`src/rtl/uart_tx_mmio.sv`:
```
// Memory-mapped 8N1 UART transmitter: core stores feed a small TX FIFO that a
// serializer drains onto tx at a programmable bit period (BAUDDIV).
//
// state   | meaning
// --------+----------------------------------------------------------
// S_IDLE  | line high, waiting for a byte in the FIFO
// S_START | start bit (tx=0) for div_lat cycles
// S_DATA  | 8 data bits LSB first, div_lat cycles each
// S_STOP  | stop bit (tx=1); last cycle chains into the next frame
module uart_tx_mmio #(
    parameter logic [31:0] BASE_ADDR    = 32'h0000_1000,
    parameter int          CLKS_PER_BIT = 16,
    parameter int          FIFO_DEPTH   = 4
) (
    input  logic        clk,
    input  logic        rst,
    input  logic        WE,
    input  logic [31:0] A,
    input  logic [31:0] WD,
    output logic [31:0] RD,
    output logic        tx,
    output logic        idle
);

    localparam int          AW      = $clog2(FIFO_DEPTH);
    localparam logic [15:0] DIV_RST = 16'(CLKS_PER_BIT);

    typedef enum logic [1:0] {
        S_IDLE,
        S_START,
        S_DATA,
        S_STOP
    } state_t;

    state_t      state;
    state_t      state_nx;

    logic        sel;
    logic [1:0]  idx;
    logic        wr_data;
    logic        wr_stat;
    logic        wr_div;

    logic [AW:0] wptr;
    logic [AW:0] rptr;
    logic [7:0]  mem [FIFO_DEPTH];
    logic        full;
    logic        empty;
    logic        push;
    logic        pop;
    logic        drop;

    logic        ovf;
    logic [15:0] div;
    logic [15:0] div_lat;
    logic [15:0] cyc_cnt;
    logic [15:0] bit_cnt;
    logic [7:0]  shreg;
    logic        bit_done;
    logic        busy;

    logic        unused_bits;
    assign unused_bits = ^{A[1:0], WD[31:16]};

    // ---------------------------------------------------------------
    // Bus decode
    // ---------------------------------------------------------------
    assign sel     = (A[31:4] == BASE_ADDR[31:4]);
    assign idx     = A[3:2];
    assign wr_data = WE && sel && (idx == 2'd0);
    assign wr_stat = WE && sel && (idx == 2'd1);
    assign wr_div  = WE && sel && (idx == 2'd2);

    // ---------------------------------------------------------------
    // TX FIFO
    // ---------------------------------------------------------------
    assign empty    = (wptr == rptr);
    assign full     = (wptr[AW-1:0] == rptr[AW-1:0]) && (wptr[AW] != rptr[AW]);
    assign bit_done = (cyc_cnt == div_lat - 16'd1);

    // A pop frees a slot in the same cycle, so a store into a full FIFO still lands.
    assign pop  = !empty && ((state == S_IDLE) || ((state == S_STOP) && bit_done));
    assign push = wr_data && (!full || pop);
    assign drop = wr_data && full && !pop;

    always_ff @(posedge clk) begin
        if (rst) begin
            wptr <= '0;
            rptr <= '0;
        end else begin
            if (push) wptr <= wptr + (AW+1)'(1);
            if (pop)  rptr <= rptr + (AW+1)'(1);
        end
    end

    always_ff @(posedge clk) begin
        if (push && !rst) mem[wptr[AW-1:0]] <= WD[7:0];
    end

    // ---------------------------------------------------------------
    // Control registers
    // ---------------------------------------------------------------
    always_ff @(posedge clk) begin
        if (rst) begin
            ovf <= 1'b0;
        end else if (drop) begin
            ovf <= 1'b1;
        end else if (wr_stat && WD[3]) begin
            ovf <= 1'b0;
        end
    end

    always_ff @(posedge clk) begin
        if (rst) begin
            div <= DIV_RST;
        end else if (wr_div) begin
            div <= (WD[15:0] == 16'd0) ? 16'd1 : WD[15:0];
        end
    end

    // ---------------------------------------------------------------
    // Serializer FSM
    // ---------------------------------------------------------------
    always_ff @(posedge clk) begin
        if (rst) state <= S_IDLE;
        else     state <= state_nx;
    end

    always_comb begin
        state_nx = state;
        case (state)
            S_IDLE:  if (!empty) state_nx = S_START;
            S_START: if (bit_done) state_nx = S_DATA;
            S_DATA:  if (bit_done && (bit_cnt == 16'd7)) state_nx = S_STOP;
            S_STOP:  if (bit_done) state_nx = empty ? S_IDLE : S_START;
            default: state_nx = S_IDLE;
        endcase
    end

    always_comb begin
        tx = 1'b1;
        case (state)
            S_START: tx = 1'b0;
            S_DATA:  tx = shreg[0];
            default: tx = 1'b1;
        endcase
    end

    assign busy = (state != S_IDLE);
    assign idle = empty && !busy;

    // Divisor is sampled at every pop so a mid-frame BAUDDIV write waits for the next frame.
    always_ff @(posedge clk) begin
        if (rst) begin
            cyc_cnt <= '0;
            bit_cnt <= '0;
            shreg   <= '0;
            div_lat <= DIV_RST;
        end else if (pop) begin
            shreg   <= mem[rptr[AW-1:0]];
            div_lat <= div;
            cyc_cnt <= '0;
            bit_cnt <= '0;
        end else if (state != S_IDLE) begin
            if (bit_done) begin
                cyc_cnt <= '0;
                if (state == S_DATA) begin
                    shreg   <= {1'b0, shreg[7:1]};
                    bit_cnt <= bit_cnt + 16'd1;
                end
            end else begin
                cyc_cnt <= cyc_cnt + 16'd1;
            end
        end
    end

    // ---------------------------------------------------------------
    // Combinational read path
    // ---------------------------------------------------------------
    always_comb begin
        RD = '0;
        if (sel) begin
            case (idx)
                2'd1:    RD = {28'b0, ovf, busy, empty, full};
                2'd2:    RD = {16'b0, div};
                default: RD = '0;
            endcase
        end
    end

endmodule

```
`config.mk`:
```
export PLATFORM = ihp-sg13g2
export DESIGN_NAME = uart_tx_mmio
export DESIGN_NICKNAME = d
export VERILOG_FILES = /design/src/rtl/uart_tx_mmio.sv
export SDC_FILE = /design/constraint.sdc
export NUM_CORES = 1
export LEC_CHECK = 0
export BUFFER_PORTS_ARGS = -buffer_cell sg13g2_buf_2
export CAP_MARGIN = 25
export CORE_ASPECT_RATIO = 0.75
export CORE_MARGIN = 17
export CORE_UTILIZATION = 55
export DETAILED_ROUTE_END_ITERATION = 12
export PLACE_DENSITY = 0.78
export SETUP_SLACK_MARGIN = 0.15
export SLEW_MARGIN = 15
export SYNTH_ARGS = -nofsm -noshare
export SYNTH_HDL_FRONTEND = slang
export SYNTH_SLANG_ARGS = --single-unit
```
`constraint.sdc`:
```
create_clock -name clk -period 5.6 [get_ports clk]
set_input_delay 0.84 -clock clk [delete_from_list [all_inputs] [get_ports clk]]
set_output_delay 0.84 -clock clk [all_outputs]
set_load 0.02 [all_outputs]
```
==> results of run 1 <==
==> worst max-delay path, delay by kind of cell <==
family / cells / cell delay (ns)
buf+inv: 3 / 0.37
simple gates: 5 / 0.90
==> power groups by stage <==
stage | logic [µW] | registers [µW] | clock network (µW)
2_1_floorplan | 69.2 | 1130 | 0
5_1_grt | 96.5 | 1120 | 1240
6_report | 88.1 | 1120 | 1190
3_5_place_dp | 84.8 | 1130 | 0
4_1_cts | 85.3 | 1120 | 1190
3_3_place_gp | 83.0 | 1130 | 0
==> state kept, by name, summed over array words and instances (netlist names), named ones only <==
signal   flops
state        2
rptr         3
wptr         3
shreg        8
bit_cnt     16
cyc_cnt     16
div_lat     16
ovf          1
mem         32
div         16
==> synthesized netlist by cell type (12+ instances only) <==
library cell,count
a21oi_1,53
a22oi_1,12
and2_1,19
buf_1,44
dfrbpq_1,115
inv_1,18
mux2_1,44
nand2_1,62
nand2b_1,21
nand3_1,18
nand3b_1,13
nor2_1,47
nor2b_1,17
nor3_1,17
nor4_1,28
o21ai_1,13
xnor2_1,24
xor2_1,14
==> kinds of logic (layout without fill, tap and decap cells) <==
family | count (synthesis) | after routing | share of synthesized area, %
compound gates | 86 | 86 | 7.24
xor+xnor | 38 | 38 | 4.78
buf+inv | 82 | 174 | 5.94
flops | 115 | 115 | 48.8
mux | 52 | 52 | 9.56
other cells | 2 | 131 | 0.126
simple gates | 291 | 291 | 23.6
==> stage by stage <==
step / hold WS (ns) / setup slack, ns / cells
after floorplan: 0.281 / 2.98 / 795
after global placement: 0.300 / 2.72 / 825
after detailed placement: 0.303 / 2.65 / 825
after CTS: 0.311 / 2.65 / 887
after global routing: 0.324 / 2.53 / 887
final: 0.310 / 2.63 / 887
==> layer usage <==
layer	share of wire (%)	track usage, %	vias to the layer above
Metal1	-	-	2691
Metal5	0.064	0	-
Metal4	2.5	0	3
Metal2	53	22.4	2347
Metal3	44	15.2	125
==> layout by cell type (no fill, tap or decap), types with 16 or more instances in the layout <==
cell      netlist  final
dfrbpq_1      115    115
buf_8           3     33
nor2_1         47     47
a21oi_1        53     53
inv_1          18     31
xnor2_1        24     24
tiehi           1    115
nand2_1        62     62
nand2b_1       21     21
nor4_1         28     28
nor2b_1        17     17
tielo           1     16
mux2_1         44     44
and2_1         19     19
nand3_1        18     18
buf_16          0     16
buf_1          44     28
nor3_1         17     17
buf_2           9     66
==> worst paths after layout <==
check | from | endpoint | slack [ns] | cells past startpoint
hold / removal | ovf | ovf | 0.31 | 2
setup / recovery | A[10] | RD[12] | 2.63 | 8
hold reg to reg | ovf | ovf | 0.31 | 2
setup reg to reg | div_lat[2] | mem[1][6] | 3.20 | 8
==> final cells by class <==
| type | instances | area (µm²) | share of cell area [%] |
|---|---|---|---|
| sequential | 115 | 5630 | 39.5 |
| multi-input combinational | 467 | 5210 | 36.5 |
| clock buffer | 49 | 1500 | 10.5 |
| tie | 131 | 951 | 6.66 |
| timing repair buffer | 94 | 802 | 5.62 |
| inverter | 18 | 98.0 | 0.687 |
| clock inverter | 13 | 70.8 | 0.496 |
==> metrics, run 1 <==
status=complete, but fails checks; failing checks=max-fanout violations; IO Port Bufs=66; critical path data arrival time=2.13 ns; Die Span Y=159 µm; clock share of power=49.5%; Seq cells post-synth=115; post-DP HPWL=16200 µm; post-synth top area cell=dfrbpq_1; I/O Pins=101; root buffer cell=buf_8; worst vdd ir=2000 µV; Setup TNS Final=0 ns; Final min period=2.97 ns; Core Rows=32; die width=201 µm; Avg Inst Size Synth=17.3 µm²; Post-DP Area=0.0127 mm²; CTS tree=built; Synth Flop Type=dfrbpq_1; Hold Path Class=register to register; Pint=2010 µW; first-pass GRT wire length=34900 µm; Synth area leaders=dfrbpq_1 (49%), mux2_1 (6.9%), a21oi_1 (4.2%), nand2_1 (3.9%), xnor2_1 (3.0%); synth unique cells=36; nets@finish=943; CP Class=input port to primary output; Final Cycle Share=53.0%; max-slew violations=0; Die ar.=0.0321 mm²; critical path, cell by cell=buf_2 > nor4_1 > nand4_1 > or2_1 > nor2b_1 > buf_1 > and2_1 > buf_2; post-synthesis cell count=666; post-CTS resize count=0; RePlAce Congestion=0.607; PwrDens=168 mW/mm²; Max FO, Critical Path=8; CTS buffer count=49; RSZ-0062 raised after global routing=false; 1st-iter DRT viols=276; # fillers=902; CP Data Required Time=4.76 ns; max frequency=0.337 GHz; CP Launch Type=input port; postcts setup bufs=0; CP max stage delay=0.26 ns; via count=5166; P_leak=0.458 µW; Max H-tree Level=5; Critical Path End Type=primary output; vias in the first global route=5447; # setup viols final=0; drt first pass iters=5; max-fanout violation count=1; initial antenna violation count=0; Area Overhead vs Synth=23.6%; aggregate global-route resource usage=9.25%; grt ovf=0; WL final=21900 µm; Most common cell on crit path=buf_2; DR DRC count=0; Least-Margin Pin Slew=0.662 ns; Post-CTS Hold Fix Bufs=0; DRT Metal2 WL=11600 µm; CORE AREA=0.0201 mm²; # diodes=0; Pwr Total=2400 µW; sequential share of power=46.8%; sw power=389 µW; fin area=0.0143 mm²; DR WL Metal3=9720 µm; maximum number of pins on one net before global-route repair=17; worst rel slew slack=73.6%; worst skew pair latency=0.36 ns; Setup Skew=0.00766 ns; Well-Tap Cells=0; Post-Syn Area=0.0115 mm²; share of layout cells above drive strength 1=13.8%; Synth Warn #=1; Yosys top cell area share=48.8%; Reg clk slew, reported paths=0.02 ns; max cap viols=0; Logic pwr share=3.7%; sequential cell area fraction in the yosys report=48.8%; via-per-instance ratio=5.82; Crit-path slowest cell=nor2b_1; wire per inst=24.7 µm; switching fraction of total power=16.3%; Final Hold Fails=0; clk sinks=115; effective utilization at floorplan=57.3%; WL Metal4=546 µm; Clock Path Buffers=3; remaining antenna violation count=0; Post-Route Utilization=70.8%
(Power assumes the default switching activity.)
==> run 2: changes to the inputs <==
--- a/config.mk
+++ b/config.mk
@@ -9,9 +9,9 @@
 export CAP_MARGIN = 25
 export CORE_ASPECT_RATIO = 0.75
 export CORE_MARGIN = 17
-export CORE_UTILIZATION = 55
+export CORE_UTILIZATION = 52
 export DETAILED_ROUTE_END_ITERATION = 12
-export PLACE_DENSITY = 0.78
+export PLACE_DENSITY = 0.77
 export SETUP_SLACK_MARGIN = 0.15
 export SLEW_MARGIN = 15
 export SYNTH_ARGS = -nofsm -noshare
==> constraint.sdc (replaced) <==
create_clock -name clk -period 2.57 [get_ports clk]
set_input_delay 0.3855 -clock clk [delete_from_list [all_inputs] [get_ports clk]]
set_output_delay 0.3855 -clock clk [all_outputs]
set_load 0.02 [all_outputs]
==> run 2 against run 1 <==
The flow still finishes with violations (max-fanout violations). Critical path depth increased by 1. Count of clock-buffer cells in the layout did not move. First-iteration DRC count rose by 16%. Die area is 4.7% higher. Sequential share of layout area decreased by 0.12 points. Sequential cell count is the same. Register-to-register slack got worse by 2.8 ns. Clock power is 120% higher. Global-route usage down 0.083 points. Final cell count rose by 0.68%. Combinational power is 120% higher. Highest routed layer is now Metal4.
==> metrics, run 2 (synthesized netlist as in run 1, its figures left out) <==
remaining antenna violation count=0 (unchanged); aggregate global-route resource usage=9.17% (-0.083 points); worst reg2reg path startpoint=div_lat[0]; r2r setup slk=0.39 ns (-2.81 ns); Well-Tap Cells=0 (unchanged); maximum number of pins on one net before global-route repair=17 (unchanged); first-pass GRT wire length=35600 µm (+2.1%); hold path startpoint=WD[10]; Post-DP Area=0.0127 mm² (+0.34%); Clock Path Buffers=3 (unchanged); Worst Reg2Reg Path Length in Cells=9 (+1); RSZ-0062 raised after global routing=false; worst vdd ir=4390 µV (+120%); failing checks=max-fanout violations; Worst path top cell family by delay=simple AND/OR/NAND/NOR gates; P_leak=0.529 µW (+16%); effective utilization at floorplan=54.0% (-3.3 points); post-DP HPWL=16400 µm (+0.98%); grt ovf=0 (unchanged); initial antenna violation count=0 (unchanged); Hold EP=div[10]; Least-Margin Pin Slew=0.428 ns (-0.234 ns); Most common cell on crit path=mux2_1; max cap viols=0 (unchanged); worst rel slew slack=82.9% (+9.3 points); CP Class=register to register; CP Data Required Time=2.81 ns (-1.95 ns); Post-CTS Hold Fix Bufs=0 (unchanged); CTS tree=built; Layout Cells excl Fill=893 (+0.68%); max-slew violations=0 (unchanged); reg2reg end=mem[1][4]; 1st-iter DRT viols=321 (+16%); Setup Skew=0.00761 ns (-0.0000450 ns); multi-input logic area=0.00521 mm² (unchanged); Hold Crit Depth=3 (+1); post-CTS resize count=0 (unchanged); # fillers=1013 (+12%); via-per-instance ratio=5.76 (-1.0%); DR DRC count=0 (unchanged); max frequency=0.458 GHz; drt first pass iters=4 (-1); most frequent cells in the layout=dfrbpq_1 (115), tiehi (115), buf_2 (66); max-fanout violation count=1 (unchanged); Setup TNS Final=0 ns (unchanged); CORE AREA=0.0214 mm² (+6.1%); via count=5148 (-0.35%); final worst setup slack=0.386 ns (-2.25 ns); Reg clk slew, reported paths=0.02 ns (about the same); Final Cycle Share=85.0%; fin area=0.0143 mm² (+0.30%); clk sinks=115 (unchanged); sequential cell area=0.00563 mm² (unchanged); postcts setup bufs=0 (unchanged); Max FO, Critical Path=8 (unchanged); root buffer cell=buf_8; Core Rows=33 (+3.1%); IO Port Bufs=66 (unchanged); WL final=22300 µm (+1.6%); PwrDens=366 mW/mm² (+120%); worst setup slack after placement=0.421 ns (-2.23 ns); CTS buffer count=49 (unchanged); max reg flops=32 (unchanged); RePlAce Congestion=0.597 (-1.7%); Final Hold Slack=0.215 ns (-0.0953 ns); critical path data arrival time=2.43 ns (+0.30 ns); Die ar.=0.0336 mm² (+4.7%); placed cells=831 (+0.73%); wire per inst=24.9 µm (+0.96%); worst skew pair latency=0.37 ns (about the same); Final Hold Fails=0 (unchanged); Crit-path slowest cell=and4_1; CP Launch Type=register; # diodes=0 (unchanged); buffers and inverters on the worst path=1 (-2); die width=206 µm (+2.4%); share of layout cells above drive strength 1=13.7% (-0.092 points); Max H-tree Level=5 (unchanged); Die Span Y=163 µm (+2.2%); Final min period=2.18 ns; Critical Path End Type=register; CP max stage delay=0.28 ns (+0.02 ns); status=complete, but fails checks; vias in the first global route=5458 (+0.20%); critical path, cell by cell=or3_1 > nor4_1 > mux2_1 > a21oi_1 > and4_1 > a21oi_2 > nor4_2 > buf_1 > mux2_1; nets@finish=949 (+0.64%); I/O Pins=101 (unchanged); Area Overhead vs Synth=24.0%; Hold Path Class=input port to register; # setup viols final=0 (unchanged)
run 2: layer usage:
layer | part of all wire, % | GRT usage, % | vias to the layer above | routed length (µm)
Metal1 | - | - | 2703 | -
Metal2 | 53 | 22.7 | 2342 | 11700
Metal3 | 45 | 14.8 | 103 | 10100
Metal4 | 2.1 | 0.134 | 0 | 470
Metal5 | 0 | 0 | - | 0
run 2: tightest hold or removal path, stage by stage:
cell and delay, ns:
buf_2 0.06, nand2_1 0.03, a21oi_1 0.06
run 2: report_power, final:
part | total [µW] | switching (µW) | internal, µW
Sequential | 2440 | 12.1 | 2430
Clock | 2600 | 740 | 1860
Combinational | 197 | 111 | 85.5
run 2: area by class of cell:
type                            count  share of cell area [%]
Timing Repair Buffer              100                    5.91
Sequential cell                   115                    39.4
Clock buffer                       49                    10.5
Tie cell                          131                    6.64
Multi-Input combinational cell    467                    36.4
Clock inverter                     13                   0.494
Inverter                           18                   0.684
run 2: worst max-delay path by stage:
stage | cells after the start | from | slack (ns) | endpoint
floorplan | 11 | div_lat[2] | 0.75 | mem[1][3]
global placement | 9 | div_lat[2] | 0.48 | mem[1][4]
detailed placement | 9 | div_lat[0] | 0.42 | mem[1][4]
CTS | 9 | div_lat[0] | 0.41 | mem[1][4]
global route | 10 | div_lat[9] | 0.18 | div_lat[14]
finish | 9 | div_lat[0] | 0.39 | mem[1][4]
run 2: stage by stage:
stage | util (%) | power, µW
final | 67.0 | 5240
after global routing | 67.0 | 5380
after CTS | 67.0 | 5240
after detailed placement | 59.6 | 2650
after global placement | 59.6 | 2650
after floorplan | - | 2600
==> run 3: changes to the inputs <==
--- a/config.mk
+++ b/config.mk
@@ -5,11 +5,12 @@
 export SDC_FILE = /design/constraint.sdc
 export NUM_CORES = 1
 export LEC_CHECK = 0
+export ABC_AREA = 1
 export BUFFER_PORTS_ARGS = -buffer_cell sg13g2_buf_2
 export CAP_MARGIN = 25
 export CORE_ASPECT_RATIO = 0.75
 export CORE_MARGIN = 17
-export CORE_UTILIZATION = 52
+export CORE_UTILIZATION = 55
 export DETAILED_ROUTE_END_ITERATION = 12
 export PLACE_DENSITY = 0.77
 export SETUP_SLACK_MARGIN = 0.15
==> constraint.sdc (replaced) <==
create_clock -name clk -period 2.3 [get_ports clk]
set_input_delay 0.345 -clock clk [delete_from_list [all_inputs] [get_ports clk]]
set_output_delay 0.345 -clock clk [all_outputs]
set_load 0.02 [all_outputs]
==> run 3 against run 2 <==
The flow finishes with violations (max-fanout violations, negative setup slack). Non-clock buffer count is 62 higher. Sequential share of layout area decreased by 4.1 points. Area after synthesis increased by 4.1%. Global-route usage increased by 1.3 points. Clock skew down 0.0028 ns. Design area is 12% higher. Register-to-register slack worse by 0.42 ns. Critical endpoint is now shreg[4]. Largest cell class unchanged.
==> metrics, run 3 <==
top cells by count, synth=dfrbpq_1 (115), inv_1 (79), a21oi_1 (77); most frequent cells in the layout=tiehi (115), dfrbpq_1 (114), inv_1 (92); Crit-path slowest cell=nand4_1; post-synth top area cell=dfrbpq_1; top-count cell post-synth=dfrbpq_1; nets@finish=1140 (+20%); worst setup slack after placement=0.00502 ns (-0.416 ns); Least-Margin Pin Slew=0.304 ns (-0.124 ns); CP Data Required Time=2.53 ns (-0.28 ns); Avg Inst Size Synth=15.2 µm² (-12%); CP Launch Type=register; Worst path top cell family by delay=simple AND/OR/NAND/NOR gates; effective utilization at floorplan=56.7% (+2.7 points); Reg clk slew, reported paths=0.02 ns (about the same); # diodes=0 (unchanged); root buffer cell=buf_8; fin area=0.0160 mm² (+12%); CTS tree=built; vias in the first global route=6167 (+13%); post-synthesis cell count=790 (+19%); max reg flops=32 (unchanged); Final Cycle Share=101% (+16 points); Max FO, Critical Path=5 (-3); worst vdd ir=8120 µV (+85%); Yosys top cell area share=46.9% (-1.9 points); max cap viols=0 (unchanged); critical path, cell by cell=nor2_2 > nand4_1 > nor3_2 > nand4_1 > nor3_2 > nand4_1 > nand2_1 > nor2_1 > nor2_1 > nand3_1 > buf_2 > nand2_2 > nand2_2 > buf_1 > buf_8 > nor3_1 > buf_2 > a21oi_1 > a21oi_1; Setup Skew=0.00486 ns (-0.00275 ns); Logic pwr share=5.5% (+1.7 points); switching fraction of total power=17.7% (+1.2 points); most common cell after layout, fill and taps aside=tiehi; grt ovf=0 (unchanged); Post-DP Area=0.0134 mm² (+5.2%); PwrDens=375 mW/mm² (+2.5%); Area Overhead vs Synth=32.9%; max-slew violations=0 (unchanged); Post-CTS Hold Fix Bufs=0 (unchanged); 1st-iter DRT viols=417 (+30%); Synth Warn #=1 (unchanged); sw power=1060 µW (+23%); worst skew pair latency=0.36 ns (about the same); aggregate global-route resource usage=10.5% (+1.3 points); CP Class=register to register; via-per-instance ratio=5.68 (-1.6%); Setup TNS Final=-0.158 ns (-0.158 ns); Final min period=2.33 ns (+0.148 ns); CP max stage delay=0.21 ns (-0.07 ns); r2r setup slk=-0.03 ns (-0.42 ns); Seq cells post-synth=115 (unchanged); post-DP HPWL=18400 µm (+13%); CTS buffer count=49 (unchanged); RSZ-0062 raised after global routing=true; Post-Syn Area=0.0120 mm² (+4.1%); worst rel slew slack=87.9% (+4.9 points); initial antenna violation count=0 (unchanged); DR WL Metal3=12300 µm (+22%); synth unique cells=34 (-5.6%); Die ar.=0.0332 mm² (-1.3%); remaining antenna violation count=0 (unchanged); Synth Flop Type=dfrbpq_1; IO Port Bufs=66 (unchanged); Core Rows=33 (unchanged); WL Metal4=839 µm (+79%); clock share of power=48.4% (-1.2 points); Clock Path Buffers=3 (unchanged); P_leak=0.450 µW (-15%); CORE AREA=0.0212 mm² (-0.84%); first-pass GRT wire length=40400 µm (+14%); die width=205 µm (-0.68%); DRT Metal2 WL=13000 µm (+11%); drt first pass iters=4 (unchanged); max frequency=0.429 GHz (-6.3%); RePlAce Congestion=0.513 (-14%); highest routed metal layer=Metal4; sequential cell area fraction in the yosys report=46.9% (-1.9 points); wire per inst=24.1 µm (-3.3%); failing checks=max-fanout violations, negative setup slack; placed cells=993 (+19%); maximum number of pins on one net before global-route repair=17 (unchanged); share of layout cells above drive strength 1=28.0% (+14 points); max-fanout violation count=1 (unchanged); Pint=4930 µW (+13%); I/O Pins=101 (unchanged); status=complete, but fails checks; Most common cell on crit path=nand4_1; Synth area leaders=dfrbpq_1 (47%), nand2_2 (6.3%), a21oi_1 (5.8%), nor2_1 (4.2%), nand4_1 (4.2%); buffers and inverters on the worst path=4 (+3); DR DRC count=0 (unchanged); sequential share of power=46.1% (-0.6 points); clk sinks=115 (unchanged); final worst setup slack=-0.0315 ns (-0.418 ns); Well-Tap Cells=0 (unchanged); Pwr Total=5990 µW (+14%); Die Span Y=162 µm (-0.64%); via count=6152 (+20%); critical path data arrival time=2.56 ns (+0.13 ns); WL final=26200 µm (+17%); Hold Path Class=input port to register; Layout Cells excl Fill=1084 (+21%); Max H-tree Level=5 (unchanged); Final Hold Fails=0 (unchanged); Critical Path End Type=register; # setup viols final=15 (+15)
run 3: logic make-up (layout without fill, tap and decap cells):
logic type,after synthesis,after routing,share of synthesized area [%]
xor+xnor,23,23,2.78
simple gates,369,369,29.5
compound gates,142,142,11.1
other cells,2,131,0.121
buf+inv,139,304,9.59
flops,115,115,46.9
run 3: tightest hold or removal path: stages:
cell,delay (ns)
buf_2,0.06
inv_1,0.05
a21oi_1,0.06
run 3: path summary, 6_finish.rpt:
kind	start	cells past startpoint	end
worst max-delay path	div_lat[0]	19	shreg[4]
worst min-delay path	WD[11]	3	div[11]
worst max register to register	div_lat[0]	19	shreg[4]
worst min register to register	mem[2][5]	2	mem[2][5]
run 3: per-stage QoR:
step / util (%) / hold WS [ns]
6_report: 75.3 / 0.182
5_1_grt: 75.3 / 0.159
4_1_cts: 73.1 / 0.149
3_5_place_dp: 63.2 / 0.286
3_3_place_gp: 63.2 / 0.283
2_1_floorplan: - / 0.273
run 3: repair_timing:
action | in CTS | in global routing
setup buffers | 17 | 12
pin swaps | 9 | 23
gates resized for setup | 58 | 58
setup endpoints to repair | 95 | 99
run 3: area by class of cell:
cell class / count / area [µm²]
Clock buffer: 49 / 1500
Timing Repair Buffer: 162 / 1900
Clock inverter: 13 / 70.8
Sequential cell: 115 / 5640
Inverter: 80 / 437
Tie cell: 131 / 951
Multi-Input combinational cell: 534 / 5470
Fill cell: 896 / 5230
run 3: power groups by stage:
stage | registers (µW) | clock network [µW] | logic, µW
floorplan | 2780 | 0 | 203
global placement | 2780 | 0 | 293
detailed placement | 2780 | 0 | 298
CTS | 2760 | 2910 | 311
global route | 2760 | 3030 | 366
finish | 2760 | 2900 | 331
run 3: routing by layer:
| layer | global-route usage [%] | vias to the layer above |
|---|---|---|
| Metal1 | - | 3174 |
| Metal4 | 0 | 0 |
| Metal3 | 17.9 | 179 |
| Metal5 | 0 | - |
| Metal2 | 24.9 | 2799 |
